File: config.mk
export PLATFORM = ihp-sg13g2
export DESIGN_NAME = ctrl_seq_flat
export DESIGN_NICKNAME = d
export VERILOG_FILES = /design/src/rtl/ctrl_seq_if.sv /design/src/rtl/ctrl_seq.sv /design/src/flat_wrapper.sv
export SDC_FILE = /design/constraint.sdc
export NUM_CORES = 1
export LEC_CHECK = 0
export ABC_AREA = 1
export BUFFER_PORTS_ARGS = -buffer_cell sg13g2_buf_2
export CAP_MARGIN = 20
export CORE_UTILIZATION = 53
export CTS_CLUSTER_DIAMETER = 100
export CTS_CLUSTER_SIZE = 7
export DETAILED_ROUTE_END_ITERATION = 6
export GPL_ROUTABILITY_DRIVEN = 0
export PLACE_DENSITY = 0.82
export SLEW_MARGIN = 25
export SYNTH_ARGS = -nofsm -noshare
export SYNTH_HDL_FRONTEND = slang
export SYNTH_SLANG_ARGS = --single-unit
File: constraint.sdc
create_clock -name clk -period 1.8 [get_ports clk]
set_input_delay 0.09 -clock clk [delete_from_list [all_inputs] [get_ports clk]]
set_output_delay 0.09 -clock clk [all_outputs]
set_load 0.01 [all_outputs]
File: src/rtl/ctrl_seq_if.sv
// ctrl_seq_if: handshake and datapath-control bundle of the ctrl_seq
// sequencer. The master modport is the sequencer; the slave modport is the
// memory/datapath side (instruction/data memory, field splitter, ALU).
interface ctrl_seq_if;
  // instruction fetch port
  logic        imem_req;
  logic        imem_ack;
  logic [23:0] imem_rdata;
  // instruction register and split fields fed back from the splitter
  logic [23:0] ir;
  logic [5:0]  opc;
  logic [2:0]  funcode;
  // datapath control
  logic        alu_zero;
  logic [2:0]  alu_op;
  logic        pc_en;
  logic [1:0]  pc_sel;
  logic        reg_we;
  logic        mem_to_reg;
  // data memory port
  logic        dmem_req;
  logic        dmem_we;
  logic        dmem_ack;
  // fault reporting
  logic        trap;
  logic [1:0]  trap_cause;

  modport master (
    output imem_req, ir, alu_op, pc_en, pc_sel, reg_we, mem_to_reg,
           dmem_req, dmem_we, trap, trap_cause,
    input  imem_ack, imem_rdata, opc, funcode, alu_zero, dmem_ack
  );

  modport slave (
    input  imem_req, ir, alu_op, pc_en, pc_sel, reg_we, mem_to_reg,
           dmem_req, dmem_we, trap, trap_cause,
    output imem_ack, imem_rdata, opc, funcode, alu_zero, dmem_ack
  );
endinterface

File: src/rtl/ctrl_seq.sv
// ctrl_seq: multi-cycle control sequencer for the 24-bit RISC core.
// FETCH -> DECODE -> EXEC -> [MEM] -> [WB] -> FETCH, with a sticky TRAP state
// for illegal opcodes and memory acknowledge timeouts.
// Optional feature macro: CTRL_SEQ_PERF_EN adds retired/stall_cycles counters.
module ctrl_seq #(
  parameter int unsigned MEM_TIMEOUT = 15
) (
  input  logic        clk,
  input  logic        rst_n,
  ctrl_seq_if.master  bus
`ifdef CTRL_SEQ_PERF_EN
  ,
  output logic [31:0] retired,
  output logic [31:0] stall_cycles
`endif
);

  typedef enum logic [2:0] {
    S_FETCH  = 3'd0,
    S_DECODE = 3'd1,
    S_EXEC   = 3'd2,
    S_MEM    = 3'd3,
    S_WB     = 3'd4,
    S_TRAP   = 3'd5
  } state_t;

  localparam logic [5:0] OPC_R   = 6'b000000;
  localparam logic [5:0] OPC_LW  = 6'b000100;
  localparam logic [5:0] OPC_SW  = 6'b000101;
  localparam logic [5:0] OPC_J   = 6'b001000;
  localparam logic [5:0] OPC_BEQ = 6'b001001;

  localparam logic [7:0] TMO = 8'(MEM_TIMEOUT);

  localparam logic [1:0] CAUSE_ILLEGAL = 2'd1;
  localparam logic [1:0] CAUSE_IMEM    = 2'd2;
  localparam logic [1:0] CAUSE_DMEM    = 2'd3;

  state_t      r_state;
  logic [23:0] r_ir;
  logic [7:0]  r_cnt;
  logic        r_imem_req;
  logic        r_dmem_req;
  logic        r_dmem_we;
  logic        r_pc_en;
  logic [1:0]  r_pc_sel;
  logic        r_reg_we;
  logic        r_mem_to_reg;
  logic [2:0]  r_alu_op;
  logic        r_trap;
  logic [1:0]  r_trap_cause;

  logic        w_illegal;
  logic        w_is_sw;
  logic        w_imem_hs;
  logic        w_dmem_hs;
  logic [7:0]  w_cnt_inc;
  logic        w_timeout;
  logic        w_beq_exec;
  logic        w_trap_go;
  logic [1:0]  w_trap_code;

  // opcode legality from the splitter field
  always_comb begin
    w_illegal = 1'b1;
    case (bus.opc)
      OPC_R, OPC_LW, OPC_SW, OPC_J, OPC_BEQ: w_illegal = 1'b0;
      default:                               w_illegal = 1'b1;
    endcase
  end

  assign w_is_sw    = (bus.opc == OPC_SW);
  // acks only count while the matching request is actually being held
  assign w_imem_hs  = (r_state == S_FETCH) && r_imem_req && bus.imem_ack;
  assign w_dmem_hs  = (r_state == S_MEM) && r_dmem_req && bus.dmem_ack;
  assign w_cnt_inc  = (r_cnt == 8'hFF) ? r_cnt : r_cnt + 8'd1;
  assign w_timeout  = (w_cnt_inc == TMO);
  assign w_beq_exec = (r_state == S_EXEC) && (bus.opc == OPC_BEQ);

  // fault detection; an ack in the timeout cycle takes priority
  always_comb begin
    w_trap_go   = 1'b0;
    w_trap_code = 2'd0;
    case (r_state)
      S_FETCH: begin
        if (r_imem_req && !bus.imem_ack && w_timeout) begin
          w_trap_go   = 1'b1;
          w_trap_code = CAUSE_IMEM;
        end
      end
      S_DECODE, S_EXEC: begin
        if (w_illegal) begin
          w_trap_go   = 1'b1;
          w_trap_code = CAUSE_ILLEGAL;
        end
      end
      S_MEM: begin
        if (r_dmem_req && !bus.dmem_ack && w_timeout) begin
          w_trap_go   = 1'b1;
          w_trap_code = CAUSE_DMEM;
        end
      end
      default: begin
        w_trap_go   = 1'b0;
        w_trap_code = 2'd0;
      end
    endcase
  end

  // sequencer: state, instruction register, wait counter and registered strobes
  // (each transition loads the strobe values belonging to the state being entered)
  always_ff @(posedge clk or negedge rst_n) begin
    if (!rst_n) begin
      r_state      <= S_FETCH;
      r_ir         <= '0;
      r_cnt        <= '0;
      r_imem_req   <= 1'b0;
      r_dmem_req   <= 1'b0;
      r_dmem_we    <= 1'b0;
      r_pc_en      <= 1'b0;
      r_pc_sel     <= 2'd0;
      r_reg_we     <= 1'b0;
      r_mem_to_reg <= 1'b0;
      r_alu_op     <= 3'd0;
      r_trap       <= 1'b0;
      r_trap_cause <= 2'd0;
    end else begin
      case (r_state)
        S_FETCH: begin
          if (!r_imem_req) begin
            // first cycle out of reset: raise the request
            r_imem_req <= 1'b1;
            r_cnt      <= '0;
          end else if (w_imem_hs) begin
            r_ir       <= bus.imem_rdata;
            r_imem_req <= 1'b0;
            r_cnt      <= '0;
            r_state    <= S_DECODE;
          end else begin
            r_cnt <= w_cnt_inc;
          end
        end
        S_DECODE: begin
          r_cnt   <= '0;
          r_state <= S_EXEC;
          case (bus.opc)
            OPC_R:   r_alu_op <= bus.funcode;
            OPC_BEQ: r_alu_op <= 3'b001;
            default: r_alu_op <= 3'b000;
          endcase
          r_pc_en  <= (bus.opc == OPC_J) || (bus.opc == OPC_BEQ);
          r_pc_sel <= (bus.opc == OPC_J)   ? 2'd1 :
                      (bus.opc == OPC_BEQ) ? 2'd2 : 2'd0;
        end
        S_EXEC: begin
          r_cnt    <= '0;
          r_pc_en  <= 1'b0;
          r_pc_sel <= 2'd0;
          case (bus.opc)
            OPC_R: begin
              r_state      <= S_WB;
              r_reg_we     <= 1'b1;
              r_mem_to_reg <= 1'b0;
              r_pc_en      <= 1'b1;
            end
            OPC_LW, OPC_SW: begin
              r_state    <= S_MEM;
              r_dmem_req <= 1'b1;
              r_dmem_we  <= w_is_sw;
            end
            default: begin
              r_state    <= S_FETCH;
              r_imem_req <= 1'b1;
              r_alu_op   <= 3'd0;
            end
          endcase
        end
        S_MEM: begin
          if (w_dmem_hs) begin
            r_dmem_req <= 1'b0;
            r_dmem_we  <= 1'b0;
            r_cnt      <= '0;
            if (w_is_sw) begin
              r_state    <= S_FETCH;
              r_imem_req <= 1'b1;
              r_alu_op   <= 3'd0;
            end else begin
              r_state      <= S_WB;
              r_reg_we     <= 1'b1;
              r_mem_to_reg <= 1'b1;
              r_pc_en      <= 1'b1;
            end
          end else begin
            r_cnt <= w_cnt_inc;
          end
        end
        S_WB: begin
          r_cnt        <= '0;
          r_reg_we     <= 1'b0;
          r_mem_to_reg <= 1'b0;
          r_pc_en      <= 1'b0;
          r_pc_sel     <= 2'd0;
          r_alu_op     <= 3'd0;
          r_imem_req   <= 1'b1;
          r_state      <= S_FETCH;
        end
        default: begin
          r_state <= S_TRAP;
        end
      endcase

      // trap entry overrides whatever the state case scheduled
      if (w_trap_go) begin
        r_state      <= S_TRAP;
        r_trap       <= 1'b1;
        r_trap_cause <= w_trap_code;
        r_cnt        <= '0;
        r_imem_req   <= 1'b0;
        r_dmem_req   <= 1'b0;
        r_dmem_we    <= 1'b0;
        r_pc_en      <= 1'b0;
        r_pc_sel     <= 2'd3;
        r_reg_we     <= 1'b0;
        r_mem_to_reg <= 1'b0;
        r_alu_op     <= 3'd0;
      end
    end
  end

  // Strobes are registered; the two terms that depend on a same-cycle input
  // (BEQ not taken on alu_zero, SW completion on dmem_ack) are folded in here.
  assign bus.imem_req   = r_imem_req;
  assign bus.ir         = r_ir;
  assign bus.alu_op     = r_alu_op;
  assign bus.pc_en      = r_pc_en || (w_dmem_hs && w_is_sw);
  assign bus.pc_sel     = (w_beq_exec && !bus.alu_zero) ? 2'd0 : r_pc_sel;
  assign bus.reg_we     = r_reg_we;
  assign bus.mem_to_reg = r_mem_to_reg;
  assign bus.dmem_req   = r_dmem_req;
  assign bus.dmem_we    = r_dmem_we;
  assign bus.trap       = r_trap;
  assign bus.trap_cause = r_trap_cause;

`ifdef CTRL_SEQ_PERF_EN
  logic [31:0] r_retired;
  logic [31:0] r_stall_cycles;
  logic        w_retire;
  logic        w_stall;

  assign w_retire = ((r_state == S_EXEC) && ((bus.opc == OPC_J) || (bus.opc == OPC_BEQ)))
                 || (w_dmem_hs && w_is_sw)
                 || (r_state == S_WB);
  assign w_stall  = ((r_state == S_FETCH) && r_imem_req && !bus.imem_ack)
                 || ((r_state == S_MEM) && r_dmem_req && !bus.dmem_ack);

  // retired-instruction and stall-cycle counters, both free-running and wrapping
  always_ff @(posedge clk or negedge rst_n) begin
    if (!rst_n) begin
      r_retired      <= '0;
      r_stall_cycles <= '0;
    end else begin
      if (w_retire) r_retired <= r_retired + 32'd1;
      if (w_stall)  r_stall_cycles <= r_stall_cycles + 32'd1;
    end
  end

  assign retired      = r_retired;
  assign stall_cycles = r_stall_cycles;
`else
  // performance counters not built
`endif

endmodule

File: src/flat_wrapper.sv
// flat-port wrapper written by rule: the top's interface ports become plain ports
module ctrl_seq_flat 
#(
  parameter int unsigned MEM_TIMEOUT = 15
)
  (clk, rst_n, bus_imem_req, bus_ir, bus_alu_op, bus_pc_en, bus_pc_sel, bus_reg_we, bus_mem_to_reg, bus_dmem_req, bus_dmem_we, bus_trap, bus_trap_cause, bus_imem_ack, bus_imem_rdata, bus_opc, bus_funcode, bus_alu_zero, bus_dmem_ack);
  ctrl_seq_if bus_i ();
  input  logic clk;
  input  logic rst_n;
  output wire logic [$bits(bus_i.imem_req)-1:0] bus_imem_req;
  output wire logic [$bits(bus_i.ir)-1:0] bus_ir;
  output wire logic [$bits(bus_i.alu_op)-1:0] bus_alu_op;
  output wire logic [$bits(bus_i.pc_en)-1:0] bus_pc_en;
  output wire logic [$bits(bus_i.pc_sel)-1:0] bus_pc_sel;
  output wire logic [$bits(bus_i.reg_we)-1:0] bus_reg_we;
  output wire logic [$bits(bus_i.mem_to_reg)-1:0] bus_mem_to_reg;
  output wire logic [$bits(bus_i.dmem_req)-1:0] bus_dmem_req;
  output wire logic [$bits(bus_i.dmem_we)-1:0] bus_dmem_we;
  output wire logic [$bits(bus_i.trap)-1:0] bus_trap;
  output wire logic [$bits(bus_i.trap_cause)-1:0] bus_trap_cause;
  input wire logic [$bits(bus_i.imem_ack)-1:0] bus_imem_ack;
  input wire logic [$bits(bus_i.imem_rdata)-1:0] bus_imem_rdata;
  input wire logic [$bits(bus_i.opc)-1:0] bus_opc;
  input wire logic [$bits(bus_i.funcode)-1:0] bus_funcode;
  input wire logic [$bits(bus_i.alu_zero)-1:0] bus_alu_zero;
  input wire logic [$bits(bus_i.dmem_ack)-1:0] bus_dmem_ack;
  assign bus_imem_req = bus_i.imem_req;
  assign bus_ir = bus_i.ir;
  assign bus_alu_op = bus_i.alu_op;
  assign bus_pc_en = bus_i.pc_en;
  assign bus_pc_sel = bus_i.pc_sel;
  assign bus_reg_we = bus_i.reg_we;
  assign bus_mem_to_reg = bus_i.mem_to_reg;
  assign bus_dmem_req = bus_i.dmem_req;
  assign bus_dmem_we = bus_i.dmem_we;
  assign bus_trap = bus_i.trap;
  assign bus_trap_cause = bus_i.trap_cause;
  assign bus_i.imem_ack = bus_imem_ack;
  assign bus_i.imem_rdata = bus_imem_rdata;
  assign bus_i.opc = bus_opc;
  assign bus_i.funcode = bus_funcode;
  assign bus_i.alu_zero = bus_alu_zero;
  assign bus_i.dmem_ack = bus_dmem_ack;
  ctrl_seq #(.MEM_TIMEOUT(MEM_TIMEOUT)) u_core (.clk(clk), .rst_n(rst_n), .bus(bus_i));
endmodule
* Word level (Yosys, flattened, before mapping) *
Index checks and enable logic that the tools add are counted.

operators by class
  reduce and logical (&&, ||, !) cells = 37
  muxes and demuxes = 57
  equal/unequal tests = 18
  $add $sub $neg = 1

operators by type and width
  cell                                                                     count
  8-bit two-way mux                                                        5
  3-bit two-way mux                                                        9
  8-bit case mux with 3 select lines                                       1
  1-bit two-way mux                                                        23
  3-bit case mux with 5 select lines                                       1
  6-bit by 3-bit equality test with 1-bit output, second input constant    2
  6-bit by 4-bit equality test with 1-bit output, second input constant    2
  2-bit two-way mux                                                        6
  3-bit by 1-bit inequality test with 1-bit output, second input constant  4
  3-bit case mux with 2 select lines                                       2
  3-bit case mux with 4 select lines                                       1
  3-bit AND reduction                                                      4
  4-bit AND reduction                                                      3
  1-bit logical AND                                                        11
  5-bit nonzero test                                                       2
  3-bit by 2-bit inequality test with 1-bit output, second input constant  3
  1-bit case mux with 3 select lines                                       3
  8-bit by 1-bit adder with 8-bit output, second input constant            1
  8-bit by 4-bit equality test with 1-bit output, second input constant    1
  8-bit equality test, second input constant                               1
  1-bit case mux with 4 select lines                                       2
  4-bit nonzero test                                                       2
  3-bit by 2-bit equality test with 1-bit output, second input constant    2
  6-bit zero test                                                          1
  other kinds (13)                                                         21

word-level totals
  register bits after elaboration = 49
  input bits = 38

* Longest topological paths before layout *
Gate-level depths: netlist of run 1.

  depth in word-level cells = 8
  mapped depth = 14

* Least setup slack after synthesis of run 1 *
OpenSTA, ideal clock, no wires.

  path kind = flip-flop to flip-flop
  start = reg u_core.r_state[0]
  end = reg u_core.r_alu_op[1], in the netlist u_core.bus.alu_op[1]
  path buffers = 1
  stages on the path, launching flop included = 14
  path slack = 484 ps
  data arrival time = 1199 ps
  setup time = 117 ps
  path through = dfrbpq_1 > inv_4 > nor3_2 > nand3_1 > nand2_1 > nand4_1 > buf_4 > nand2_2 > inv_4 > nand2_2 > nand3_1 > inv_2 > nand2_1 > nand2_1

on the way
  word-level cells in the longest chain between the ends = 5
  elaborated cells on any way between the ends = 16
  classes of those cells = eq/ne: 7; mux: 3; reduce/logical: 6

RTL lines
  item                                                                                             RTL line                         text
  start, declared                                                                                  ctrl_seq.sv:39                   state_t r_state;
  start signal, assigned                                                                           ctrl_seq.sv:114                  r_state <= S_FETCH;
  start signal, assigned                                                                           ctrl_seq.sv:138                  r_state <= S_DECODE;
  start signal, assigned                                                                           ctrl_seq.sv:145                  r_state <= S_EXEC;
  3-bit by 1-bit equality test with 1-bit output, or another cell as far along                     ctrl_seq.sv:84, ctrl_seq.sv:128
  2-bit OR reduction or 1-bit logical AND (tied branches)                                          ctrl_seq.sv:84, ctrl_seq.sv:75
  1-bit case mux with 3 select lines or 1-bit logical AND (tied branches)                          ctrl_seq.sv:84, ctrl_seq.sv:75
  3-bit by 1-bit inequality test with 1-bit output (no source line), or another cell as far along  n/a
  4-bit AND reduction (no source line)                                                             n/a
  end signal, assigned                                                                             ctrl_seq.sv:147                  OPC_R: r_alu_op <= bus.funcode;
  end, declared                                                                                    ctrl_seq.sv:49                   logic [2:0] r_alu_op;

Several ways; a longest one is shown, not always the timed one.
A chain may end at the register's enable or synchronous reset.

* Worst setup path in the final report of run 1 *
  start = reg u_core.r_cnt[1]
  end = reg u_core.r_alu_op[1], in the netlist u_core.bus.alu_op[1]

on the way
  word-level cells in the longest chain between the ends = 8
  elaborated cells on any way between the ends = 15
  classes of those cells = add/sub: 1; eq/ne: 5; mux: 5; reduce/logical: 4

RTL lines
  item                                                                                             RTL line                        text
  start, declared                                                                                  ctrl_seq.sv:41                  logic [7:0] r_cnt;
  start signal, assigned                                                                           ctrl_seq.sv:140                 r_cnt <= w_cnt_inc;
  start signal, assigned                                                                           ctrl_seq.sv:194                 r_cnt <= w_cnt_inc;
  8-bit by 1-bit adder with 8-bit output or 8-bit equality test (tied branches)                    ctrl_seq.sv:76                  assign w_cnt_inc = (r_cnt == 8'hFF) ? r_cnt : r_cnt + 8'd1;
  8-bit two-way mux *                                                                              ctrl_seq.sv:76
  8-bit by 4-bit equality test with 1-bit output *                                                 ctrl_seq.sv:77                  assign w_timeout = (w_cnt_inc == TMO);
  1-bit logical AND (on tied branches)                                                             ctrl_seq.sv:98, ctrl_seq.sv:86
  1-bit two-way mux (on tied branches)                                                             ctrl_seq.sv:98, ctrl_seq.sv:86
  1-bit case mux with 3 select lines *                                                             ctrl_seq.sv:84                  case (r_state)
  3-bit by 1-bit inequality test with 1-bit output (no source line), or another cell as far along  n/a
  4-bit AND reduction (no source line)                                                             n/a

Every way passes the cells marked *; elsewhere a longest branch is shown, timed or not.

==> results of run 1 <==
[cell usage in the layout, fill, tap and decap left out, drive strengths merged]
master	count
inv	43
and3	1
nor3	10
nand3	13
buf	102
a21oi	6
dfrbpq	49
nand4	10
nand2b	4
o21ai	21
nand3b	1
mux2	24
a21o	1
nor2	20
xnor2	2
a221oi	1
nor4	1
xor2	1
nor2b	10
nand2	43
[kinds of logic after synthesis]
kind of cell	synth area share, %
buffers and inverters	6.81
DFF	54.3
AOI/OAI and AO/OA	6.15
and+or+nand+nor	21.9
muxes	9.84
xor gates and xnor gates	0.984
[power groups by stage]
stage | sequential (W) | combinational [W] | clock [W]
finish | 0.00213 | 0.00123 | 0.000447
global route | 0.00217 | 0.00137 | 0.000496
CTS | 0.00213 | 0.00124 | 0.000455
detailed placement | 0.00215 | 0.00123 | 0
global placement | 0.00214 | 0.00120 | 0
floorplan | 0.00219 | 0.000733 | 0
[routing by layer]
metal | wire length, um | part of all wire, %
Metal5 | 0 | 0
Metal4 | 255 | 2.9
Metal3 | 3760 | 42
Metal2 | 4900 | 55
[final cells by class]
class	instances	area (um^2)
Timing Repair Buffer	93	811
Fill cell	391	2570
Clock buffer	9	131
Multi-Input combinational cell	169	1720
Clock inverter	7	38.1
Inverter	36	210
Sequential cell	49	2400
[cells in the mapped netlist]
master | n | area (um^2)
sg13g2_a21o_1 | 1 | 12.7
sg13g2_nand3b_1 | 1 | 12.7
sg13g2_o21ai_1 | 21 | 191
sg13g2_a21oi_1 | 6 | 54.4
sg13g2_dfrbpq_1 | 49 | 2400
sg13g2_inv_2 | 2 | 14.5
sg13g2_nor3_2 | 2 | 32.7
sg13g2_buf_8 | 2 | 47.2
sg13g2_nand3_1 | 13 | 118
sg13g2_xor2_1 | 1 | 14.5
sg13g2_nor2_1 | 19 | 138
sg13g2_nor4_1 | 1 | 10.9
sg13g2_nor2_2 | 1 | 10.9
sg13g2_inv_4 | 2 | 21.8
sg13g2_buf_4 | 1 | 14.5
sg13g2_inv_1 | 32 | 174
sg13g2_nor2b_1 | 9 | 81.6
sg13g2_nor3_1 | 8 | 72.6
sg13g2_nand4_1 | 10 | 109
sg13g2_xnor2_1 | 2 | 29.0
sg13g2_nand2b_1 | 4 | 36.3
sg13g2_nand2_2 | 3 | 32.7
sg13g2_buf_1 | 4 | 29.0
sg13g2_nor2b_2 | 1 | 12.7
sg13g2_nand2_1 | 40 | 290
sg13g2_a221oi_1 | 1 | 14.5
sg13g2_mux2_1 | 24 | 435
sg13g2_and3_1 | 1 | 12.7
[worst paths after layout]
path,startpoint,slack [ps],cells past startpoint,end
worst min register to register,u_core.bus.trap$_DFFE_PN0P_,300,1,u_core.bus.trap$_DFFE_PN0P_
max in group asynchronous,rst_n,1230,3,u_core.bus.trap_cause[1]$_DFFE_PN0P_
worst min-delay path,rst_n,30,1,u_core.bus.alu_op[1]$_DFFE_PN0P_
worst max-delay path,u_core.r_cnt[1]$_DFFE_PN0P_,260,11,u_core.bus.alu_op[1]$_DFFE_PN0P_
min in group clk,bus_imem_rdata[4],40,2,u_core.bus.ir[4]$_DFFE_PN0P_
worst max register to register,u_core.r_cnt[1]$_DFFE_PN0P_,260,11,u_core.bus.alu_op[1]$_DFFE_PN0P_
[worst max-delay path: cells and delay by family, from the launching register on]
| family | cells | cell delay [ps] |
|---|---|---|
| AND/OR/NAND/NOR | 10 | 1050 |
| flip-flops | 1 | 230 |
| buffers and inverters | 1 | 140 |
[through the flow]
step	total power (W)	hold slack, ps	instance area (um^2)
floorplan	0.00292	187	4420
global placement	0.00333	271	5140
detailed placement	0.00338	271	5140
CTS	0.00383	21.9	5310
global route	0.00404	6.07	5310
finish	0.00381	28.5	5310
==> results by stage, run 1 <==
STA:
- Setup violations remaining at the end of the flow were counted as 0.
- The worst path needs 1540 ps of the cycle, external delays included.
- Based on the critical path, the design can be clocked at up to 0.649 GHz.
- The worst setup skew after layout is 7.77 ps.
- After routing, the total negative slack on setup checks comes to 0 ps.
- The final count of pins violating max slew is 0.
- The transition time of the tightest slew-check pin is 392 ps.
- The final clock period utilization by the worst path is 85.6%.
- Setup repair after global routing left no endpoint under its margin.
- Measured against its own limit, the worst slew margin works out to 84.4%.
- Setup slack on the critical path of the routed design comes to 259 ps.
- The final hold violation count is 0.
- The number of max-fanout violations in the final report was 0.

Setup path:
- The worst setup path is launched from a flop.
- The critical path is of the reg2reg type.
- For this design, the slowest cell found on the critical path is sg13g2_nand4_1.
- The biggest cell delay along the critical path is 260 ps.
- The cell repeated most along the worst path is sg13g2_nand2_1.
- STA puts the critical path data arrival time at 1660 ps.
- The signal on the critical path passes through nand2_2, nor2_1, nand2_1, nand2_1, nor2_1, nand4_1, buf_1, nand4_1, nor3_1, nand2_1, nand2_1.
- The largest fanout of any net on the critical path is 6.
- The worst setup path is captured at a flop.
- The data required time at the worst endpoint is 1920 ps.

Power:
- Dividing total power by cell area gives a power density of 717 nW/um^2.
- The analysis attributes to cell leakage a power of 191 nW.
- The sequential share of power is 56.0%.
- Per report_power, the clock group accounts for 11.8% of the total.
- Of the total power, combinational logic draws 32.3%.
- Net switching is 27.5% of the power.
- The maximum vdd drop is 0.00310 V.
- Cell internal power was estimated by the tool at 0.00276 W.
- The net switching power is 0.00105 W.

CTS:
- The tree built by TritonCTS fans out to 49 sinks.
- The TritonCTS clock tree is built.
- The H-tree was split into 3 levels.
- The insertion delay to the later sink of the worst-skew pair is 240 ps.
- After clock tree synthesis, the setup repair step added 0 buffers.
- For this design, the CTS-stage hold fixing added 0 buffers.
- No sink is reached through more buffers than the 2 on the longest clock path.
- The number of gates resized after CTS is 0.
- Clock-pin slew was measured on the worst setup and hold paths at 50 ps.
- The number of buffers created by CTS is 9.
- The root buffer selected by CTS is sg13g2_buf_4.

Floorplan:
- The die extent in y is 126 um.
- The flow inserted 0 tap cells.
- The count of boundary I/O pins is 76.
- The initial cell density of the core is 56.1%.
- From left edge to right edge, the die measures 126 um.
- The core region is 7890 um^2.
- In this run the core area contains 23 standard-cell rows.
- The floorplan step defined a die boundary enclosing 16000 um^2.

Route:
- The number of antenna-violating nets in the routed design is 0.
- The first routing iteration left 146 violations.
- Across all layers, the routed design uses 2126 vias.
- Dividing the detail-routed via count by the number of cells gives 5.86.
- The average detailed-routed wire length per instance is 24.6 um.
- Before antenna repair, the detailed router went through 4 iterations.
- The routed wire length is 8.91 mm.
- For this run, design rule violations remaining after detail routing come to 0.

Global routing:
- Summed over all layers, the global routing overflow is 0.
- The wire length of the first global-routing pass is 14.0 mm.
- The number of global-route vias before repair came to 2144.
- Entering global routing, the biggest net connects 9 pins.
- After global routing, the most crowded layer is Metal2.
- Across every metal layer, demand over resource in global routing totals 8.09%.
- Global routing consumed, on the Metal2 layer, 21.4% of the routing resources.
- Global routing used 12.1% of the available Metal3 tracks.
- Global routing used 0% of the available Metal4 tracks.
- The initial antenna violation count is 0.

Yosys:
- In this run the cell area of the synthesized design comes to 4420 um^2.
- The unique cell type count in the Yosys netlist is 28.
- In this run, synthesis produced a sequential element count of 49.
- The average cell area after synthesis is 16.9 um^2.
- The sequential area share after synthesis is 54.3%.
- The number of nets handed over by synthesis was 299.
- For this run, the number of Yosys warnings is 1.
- The number of instances in the synthesized netlist is 261.

Place:
- The instance count after placement with tap cells included is 347.
- The post-detailed-placement half-perimeter wirelength is 7.18 mm.
- The pre-CTS worst setup slack is 281 ps.
- Port buffering added 75 buffers.

Outcome:
- The flow ran to the end, and the final reports show no timing, DRC or antenna violations.

Final layout:
- Measured on the finished design, the core utilization comes to 67.4%.
- The post-route non-filler standard cell count is 363.
- The post-layout net count is 396.
- The share of final-layout standard cells stronger than drive strength 1 is 26.2%.
- The total inserted antenna cells is 0.
- The area growth from synthesis to layout is 20.1%.
- The number of flip-flops in the largest register is 24.

Flow run:
- The tool flagged a number of max-cap violations equal to 0.

Min path:
- The worst hold path belongs to the class in2async.
Power figures use the tool's default switching activity.
==> run 2, diff against run 1 <==
--- a/config.mk
+++ b/config.mk
@@ -5,15 +5,13 @@
 export SDC_FILE = /design/constraint.sdc
 export NUM_CORES = 1
 export LEC_CHECK = 0
-export ABC_AREA = 1
 export BUFFER_PORTS_ARGS = -buffer_cell sg13g2_buf_2
 export CAP_MARGIN = 20
-export CORE_UTILIZATION = 53
+export CORE_UTILIZATION = 25
 export CTS_CLUSTER_DIAMETER = 100
 export CTS_CLUSTER_SIZE = 7
 export DETAILED_ROUTE_END_ITERATION = 6
 export GPL_ROUTABILITY_DRIVEN = 0
-export PLACE_DENSITY = 0.82
 export SLEW_MARGIN = 25
 export SYNTH_ARGS = -nofsm -noshare
 export SYNTH_HDL_FRONTEND = slang
==> results by stage, run 2 <==
CTS:
- The number of H-tree levels is 3.
- The number of clock sinks is 49.
- The insertion delay to the later sink of the worst-skew pair is 230 ps.
- The root buffer selected by CTS is sg13g2_buf_4.
- In this run the post-CTS setup repair buffer count came out at 0.
- The clock-pin slew of the registers on the worst-case setup and hold paths is 50 ps.
- Once the clock tree was built, the resizer swapped 0 gates to a different size.
- Clock tree synthesis inserted a total of 9 buffers.
- Hold repair after CTS inserted 0 buffers.
- The maximum root-to-sink buffer count is 2.
- TritonCTS built the clock tree.

Final layout:
- Cells fill 30.5% of the core in the end.
- The leading cell type in the layout, fill and taps excluded is sg13g2_buf_2.
- The post-layout net count is 381.
- The number of flip-flops in the largest register is 24.
- The filler cells instantiated in the layout total 1187.
- The number of antenna diodes in the final layout is 0.
- The share of final-layout standard cells stronger than drive strength 1 is 26.7%.
- Compared with the post-synthesis result, the final layout area differs by 20.1%.
- Leaving out fill and tap cells, the most frequent cells in the layout are sg13g2_buf_2, sg13g2_dfrbpq_1, sg13g2_mux2_1, sg13g2_nand2_1, sg13g2_nand3_1.

Setup path:
- The critical path launch point type is a flop.
- At the worst endpoint, the required time is 1900 ps.
- The critical path arrival is 1540 ps.
- The worst setup path is captured at a flop.
- The critical path class is reg2reg.
- Along the worst path, the maximum fanout reaches 8.

Floorplan:
- 76 I/O pins were placed.
- The floorplan core area is 17700 um^2.
- Across the placement rows, the number of tap cells is 0.
- The die is 169 um tall.
- Once the floorplan was initialized, standard cells occupied 25.4% of the core.
- The floorplan step defined a die boundary enclosing 28700 um^2.
- The die width is 169 um.
- After floorplanning, the core was divided into 35 placement rows.

Global routing:
- The overall overflow remaining after global route is 0.
- The initial antenna violation count is 0.
- Entering global routing, the biggest net connects 9 pins.
- Across every metal layer, demand over resource in global routing totals 4.47%.
- The number of global-route vias before repair was 2199.
- The first global-routing pass estimated 14.4 mm of wire.

Yosys:
- Among all flip-flop cells after synthesis, the most frequent one is sg13g2_dfrbpq_1.
- By area the synthesized netlist is led by sg13g2_dfrbpq_1, sg13g2_mux2_1, sg13g2_nand3_1.
- The biggest area consumer among synthesized cells is sg13g2_dfrbpq_1.
- The top cell type by area accounts for 53.3% of the synthesized area.
- The netlist uses 31 different library cells.
- By instance count, the leading cell after synthesis is sg13g2_dfrbpq_1.
- The synthesized netlist occupies a cell area of 4510 um^2.
- The number of nets handed over by synthesis was 286.
- After synthesis, the most frequently instantiated cells are sg13g2_dfrbpq_1, sg13g2_mux2_1, sg13g2_nand2_1.
- The number of instances in the synthesized netlist is 248.
- The average cell area after synthesis is 18.2 um^2.
- Counting flops and latches in the post-synthesis netlist gives 49.
- The number of synthesis warnings is 1.
- The sequential area share after synthesis is 53.3%.

Route:
- Summed over all nets, wire length on Metal3 after detailed routing comes to 3.92 mm.
- Dividing the detail-routed wire length by the instance count gives 27.4 um.
- The remaining routing DRC violations is 0.
- The routed wire length is 9.53 mm.
- The via count is 2128.
- The number of antenna-violating nets in the routed design is 0.
- After detailed routing, the Metal4 layer carries 199 um of wire.
- After detailed routing, the number of vias per cell comes to 6.11.
- In the final routing, the length of wire on Metal2 measures 5.42 mm.
- The first routing iteration left 160 violations.
- The detailed-router iteration count before antenna repair is 4.

Power:
- Across the VDD grid, the largest voltage drop is 0.00500 V.
- The leakage power is 793 nW.
- The power per cell area is 677 nW/um^2.

STA:
- Setup repair after global routing left no endpoint under its margin.
- Setup violations remaining at the end of the flow were counted as 0.
- The least setup slack across all paths after layout is 363 ps.
- The final hold violation count came to 0.
- The final count of pins violating max slew is 0.
- The worst pin sits at a relative slew slack of 87.5%.
- Derived from the worst setup path, the maximum achievable clock frequency is 0.696 GHz.
- The final critical-path required period is 1440 ps.
- The number of max-fanout violations in the final report is 0.
- For the pin with the worst max-slew slack, the measured transition is 314 ps.
- In the finished design, the share of the clock period the worst path needs comes to 79.8%.
- The total negative slack is 0 ps.
- The worst setup skew after layout is 8.69 ps.

Outcome:
- The flow ran to the end, and the final reports show no timing, DRC or antenna violations.

Place:
- Port buffering added 75 buffers.
- The post-detailed-placement half-perimeter wirelength is 7.59 mm.
- At the placement stage, the worst setup path has a slack of 376 ps.

Min path:
- The class of the worst hold path is in2reg.

Flow run:
- Max-cap violations in this run came to 0.
run 2: cell types whose count changed in the layout (fill, tap and decap cells not counted), moves of 5 or more:
cell,previous run,this run
sg13g2_nand2_1,40,21
sg13g2_o21ai_1,21,14
sg13g2_nor2_1,19,12
sg13g2_a22oi_1,0,6
sg13g2_and2_1,0,12
sg13g2_nand3_1,13,20
sg13g2_nor2b_1,9,2
sg13g2_inv_1,39,16
sg13g2_nand2b_1,4,11
sg13g2_a21oi_1,6,11
run 2: kinds of logic (layout without fill, tap and decap cells):
group | count (synthesis) | count (layout) | synth area share, %
AO/OA/AOI/OAI | 40 | 40 | 9.17
XOR/XNOR | 2 | 2 | 0.644
buffers and inverters | 21 | 121 | 4.03
flip-flops | 49 | 49 | 53.3
multiplexers | 24 | 24 | 9.66
AND/OR/NAND/NOR | 112 | 112 | 23.2
run 2: final timing paths:
check,cells after the start,slack [ps],start,to
min,2,40,bus_imem_rdata[6],u_core.bus.ir[6]$_DFFE_PN0P_
max in group asynchronous,3,1150,rst_n,u_core.bus.ir[16]$_DFFE_PN0P_
min in group asynchronous,1,110,rst_n,u_core.bus.alu_op[0]$_DFFE_PN0P_
min reg2reg,2,290,u_core.bus.trap_cause[1]$_DFFE_PN0P_,u_core.bus.trap_cause[1]$_DFFE_PN0P_
max,6,360,u_core.r_state[1]$_DFFE_PN0P_,u_core.bus.reg_we$_DFFE_PN0P_
max reg2reg,6,360,u_core.r_state[1]$_DFFE_PN0P_,u_core.bus.reg_we$_DFFE_PN0P_
run 2: report_power, final:
| group | switching (W) | internal [W] | total [W] |
|---|---|---|---|
| Clock | 0.000252 | 0.000196 | 0.000449 |
| Combinational | 0.000573 | 0.000543 | 0.00112 |
| Sequential | 0.000135 | 0.00196 | 0.00210 |
| Total | 0.000959 | 0.00270 | 0.00366 |
run 2: worst max-delay path: stages, from the launching register on:
cell	delay (ps)
sg13g2_dfrbpq_1	270
sg13g2_or2_1	160
sg13g2_nor3_2	80
sg13g2_o21ai_1	280
sg13g2_buf_2	200
sg13g2_nand2_1	170
sg13g2_nor3_1	150
run 2: stage by stage:
step                cells  total power [W]  hold WS (ps)  cell area (um^2)
floorplan             248          0.00283           173              4510
global placement      332          0.00323           278              5240
detailed placement    332          0.00324           281              5240
CTS                   348          0.00370          28.4              5410
global route          348          0.00386          13.8              5410
finish                348          0.00366          44.6              5410
run 2: final cells by class:
class / instances / area (um^2) / area share (%)
clock inverter: 7 / 38.1 / 0.704
inverter: 9 / 49.0 / 0.905
timing repair buffer: 96 / 869 / 16.1
clock buffer: 9 / 131 / 2.41
sequential: 49 / 2400 / 44.4
multi-input combinational: 178 / 1930 / 35.6
run 2: layer usage:
| metal | global-route usage, % | part of all wire (%) |
|---|---|---|
| Metal5 | 0 | 0 |
| Metal3 | 6.68 | 41 |
| Metal2 | 11.8 | 57 |
| Metal4 | 0 | 2.1 |
==> run 3, diff against run 2 <==
==> constraint.sdc (replaced) <==
create_clock -name clk -period 1.2 [get_ports clk]
set_input_delay 0.06 -clock clk [delete_from_list [all_inputs] [get_ports clk]]
set_output_delay 0.06 -clock clk [all_outputs]
set_load 0.01 [all_outputs]
==> results by stage, run 3 (synthesized netlist as in run 2, its figures left out) <==
Outcome:
- The flow ran to the end, and the final reports show no timing, DRC or antenna violations.

Place:
- The post-detailed-placement half-perimeter wirelength is 7.85 mm.
- Buffers placed on the I/O ports in this run total 75.
- Once placement completed, the tool counted placed cells totaling 350.
- The post-place instance area is 5360 um^2.

CTS:
- CTS built an H-tree with a depth of 3.
- The TritonCTS clock tree is built.
- The maximum root-to-sink buffer count is 2.
- The clock-pin slew of the registers on the worst-case setup and hold paths is 60 ps.
- The number of clock sinks is 49.
- The number of buffers created by CTS is 9.
- Clock latency on the worst-skew pair, taken at its later pin, is 240 ps.
- Clock tree synthesis selected as its root buffer the cell sg13g2_buf_4.

Final layout:
- Cells fill 33.8% of the core in the end.
- The library cells used most frequently in the layout, excluding fill and tap cells, are sg13g2_buf_2, sg13g2_dfrbpq_1, sg13g2_buf_1, sg13g2_mux2_1.
- The repair_antennas step left the layout with diodes totalling 0.
- The number of fillers in the final layout is 1175.
- Leaving out fill and tap cells, the most frequent cell in the layout is sg13g2_buf_2.
- Cells with a size suffix above 1 make up 28.1% of the layout.
- The post-layout net count is 424.
- The number of flip-flops in the largest register is 24.
- The post-route cell area is 5990 um^2.
- The count of cells in the finished layout, fillers not included, comes to 391.
- The area growth from synthesis to layout is 32.9%.

STA:
- The final count of pins violating max slew is 0.
- For the pin with the worst max-slew slack, the measured transition is 248 ps.
- The final hold violation count was 0.
- Setup violations remaining at the end of the flow were counted as 0.
- The number of max-fanout violations in the final report is 0.
- The worst setup skew after layout is 11.7 ps.
- Setup repair after global routing could not meet its margin everywhere.
- The worst path needs 1130 ps of the cycle, external delays included.
- The highest attainable clock frequency is 0.884 GHz.
- The worst hold slack is 19.7 ps.
- In this run the tightest slew margin relative to its limit is 90.1%.
- The worst path uses 94.3% of the clock period.

Route:
- The routed wire length is 10.4 mm.
- The routed length on Metal3 is 4.06 mm.
- The pre-antenna-repair detailed-routing pass consisted of 4 iterations.
- Summed over all nets, wire length on Metal4 after detailed routing comes to 456 um.
- The average detailed-routed wire length per instance is 26.7 um.
- The initial detailed-routing violation count is 234.
- The wire length the detailed router placed on Metal2 is 5.91 mm.
- The number of antenna-violating nets in the routed design is 0.
- Using the TritonRoute via totals, the vias-per-cell ratio works out to 6.02.
- For this block, the via count after detailed routing is 2353.
- The remaining routing DRC violations is 0.

Global routing:
- Metal2 is the most crowded layer.
- The first global-routing pass estimated 15.2 mm of wire.
- The number of global-route vias before repair is 2384.
- The Metal4 layer usage reported by global route is 0%.
- Global routing used 12.4% of the available Metal2 tracks.
- The initial antenna violation count is 0.
- Global routing consumed, on the Metal3 layer, 6.88% of the routing resources.
- Summed over all layers, the global routing overflow is 0.
- Global routing used 4.66% of the available tracks.
- Entering global routing, the biggest net connects 9 pins.

Floorplan:
- The die outline area is 28700 um^2.
- The inserted tap cell count is 0.
- In this run the vertical extent of the chip is 169 um.
- The die width is 169 um.
- The floorplan core area is 17700 um^2.
- The initial cell density of the core is 25.4%.
- The total number of placement rows is 35.
- The count of boundary I/O pins is 76.

Power:
- Summed over all cells, the static leakage comes to 763 nW.
- The worst-case IR drop observed on VDD is 0.00827 V.
- For this design the ratio of total power to cell area is 954 nW/um^2.

Setup path:
- The start point of the critical path is u_core.r_state[2]$_DFFE_PN0P_.
- The worst register-to-register path ends at u_core.r_cnt[1]$_DFFE_PN0P_.
- Data arrives at the worst endpoint at 1070 ps.
- STA classifies the critical path endpoint as an output port.
- The signal on the critical path passes through buf_8, nand2b_1, nor2_2, nand4_1, and2_1, buf_2.
- The data required time at the worst endpoint is 1140 ps.
- The setup slack of the most critical reg-to-reg path is 80 ps.
- The slowest stage of the critical path is the sg13g2_dfrbpq_2 cell.
- In this run the critical register-to-register path is launched from u_core.r_state[2]$_DFFE_PN0P_.
- The biggest cell delay along the critical path is 220 ps.
- The critical path launch point type is a flop.
- The worst register-to-register path has a depth of 6.
- The largest fanout of any net on the critical path is 5.
- The critical path is of the reg2out type.

Min path:
- The worst min-delay path startpoint is bus_funcode[1].
- Counting instances, the worst hold path has a depth of 3.
- The sink of the worst hold path is u_core.bus.alu_op[1]$_DFFE_PN0P_.
- The class of the worst hold path is in2reg.

Flow run:
- The number of maximum-capacitance constraint violations is 0.
## run 3: cell types whose count changed in the layout (fill, tap and decap cells not counted), moves of 2 or more
cell and change:
sg13g2_buf_1 +13, sg13g2_buf_4 +2, sg13g2_nor3_2 +2, sg13g2_nor2_1 -2, sg13g2_dlygate4sd3_1 +20, sg13g2_nor3_1 -2, sg13g2_nor2_2 +2, sg13g2_buf_2 +7
## run 3: area by class of cell
| class | instances | area (um^2) | area share (%) |
|---|---|---|---|
| Clock buffer | 9 | 131 | 2.18 |
| Multi-Input combinational cell | 178 | 1960 | 32.8 |
| Inverter | 9 | 49.0 | 0.818 |
| Timing Repair Buffer | 139 | 1410 | 23.5 |
| Sequential cell | 49 | 2400 | 40.1 |
| Clock inverter | 7 | 38.1 | 0.636 |
## run 3: timing repair
| item | in CTS | in global routing |
|---|---|---|
| resized for setup | 6 | 15 |
| hold endpoints to repair | 3 | 17 |
| pin swaps | 1 | 6 |
| endpoints found under the setup margin | 6 | 33 |
| setup buffers | 2 | 3 |
| hold buffers | 3 | 17 |
## run 3: worst max path at each step
stage | endpoint | slack (ps) | cells past startpoint
finish | bus_pc_sel[0] | 70 | 6
global route | u_core.r_cnt[2]$_DFFE_PN0P_ | -30 | 6
CTS | bus_pc_sel[0] | 1 | 6
detailed placement | u_core.r_cnt[1]$_DFFE_PN0P_ | 30 | 6
global placement | u_core.r_cnt[1]$_DFFE_PN0P_ | 80 | 6
floorplan | u_core.bus.ir[0]$_DFFE_PN0P_ | 110 | 6
## run 3: through the flow
stage / power (W) / setup TNS (ps) / setup WS (ps)
detailed placement: 0.00492 / 0 / 28.1
global placement: 0.00491 / 0 / 77.9
global route: 0.00605 / -165 / -32.8
floorplan: 0.00424 / 0 / 108
CTS: 0.00567 / 0 / 1.32
finish: 0.00571 / 0 / 68.3
## run 3: per-layer routing
layer,vias to the layer above,share of wire (%)
Metal3,78,39
Metal2,1069,57
Metal5,-,0
Metal1,1206,-
Metal4,0,4.4
## run 3: report_power, final
group	internal (W)	switching, W
sequential	0.00295	0.000194
clock	0.000295	0.000380
combinational	0.000959	0.000938
total	0.00420	0.00151
## run 3: worst max-delay path, delay by kind of cell, from the launching register on
family	cells	cell delay [ps]
simple gates	4	450
buf+inv	2	160
flops	1	220
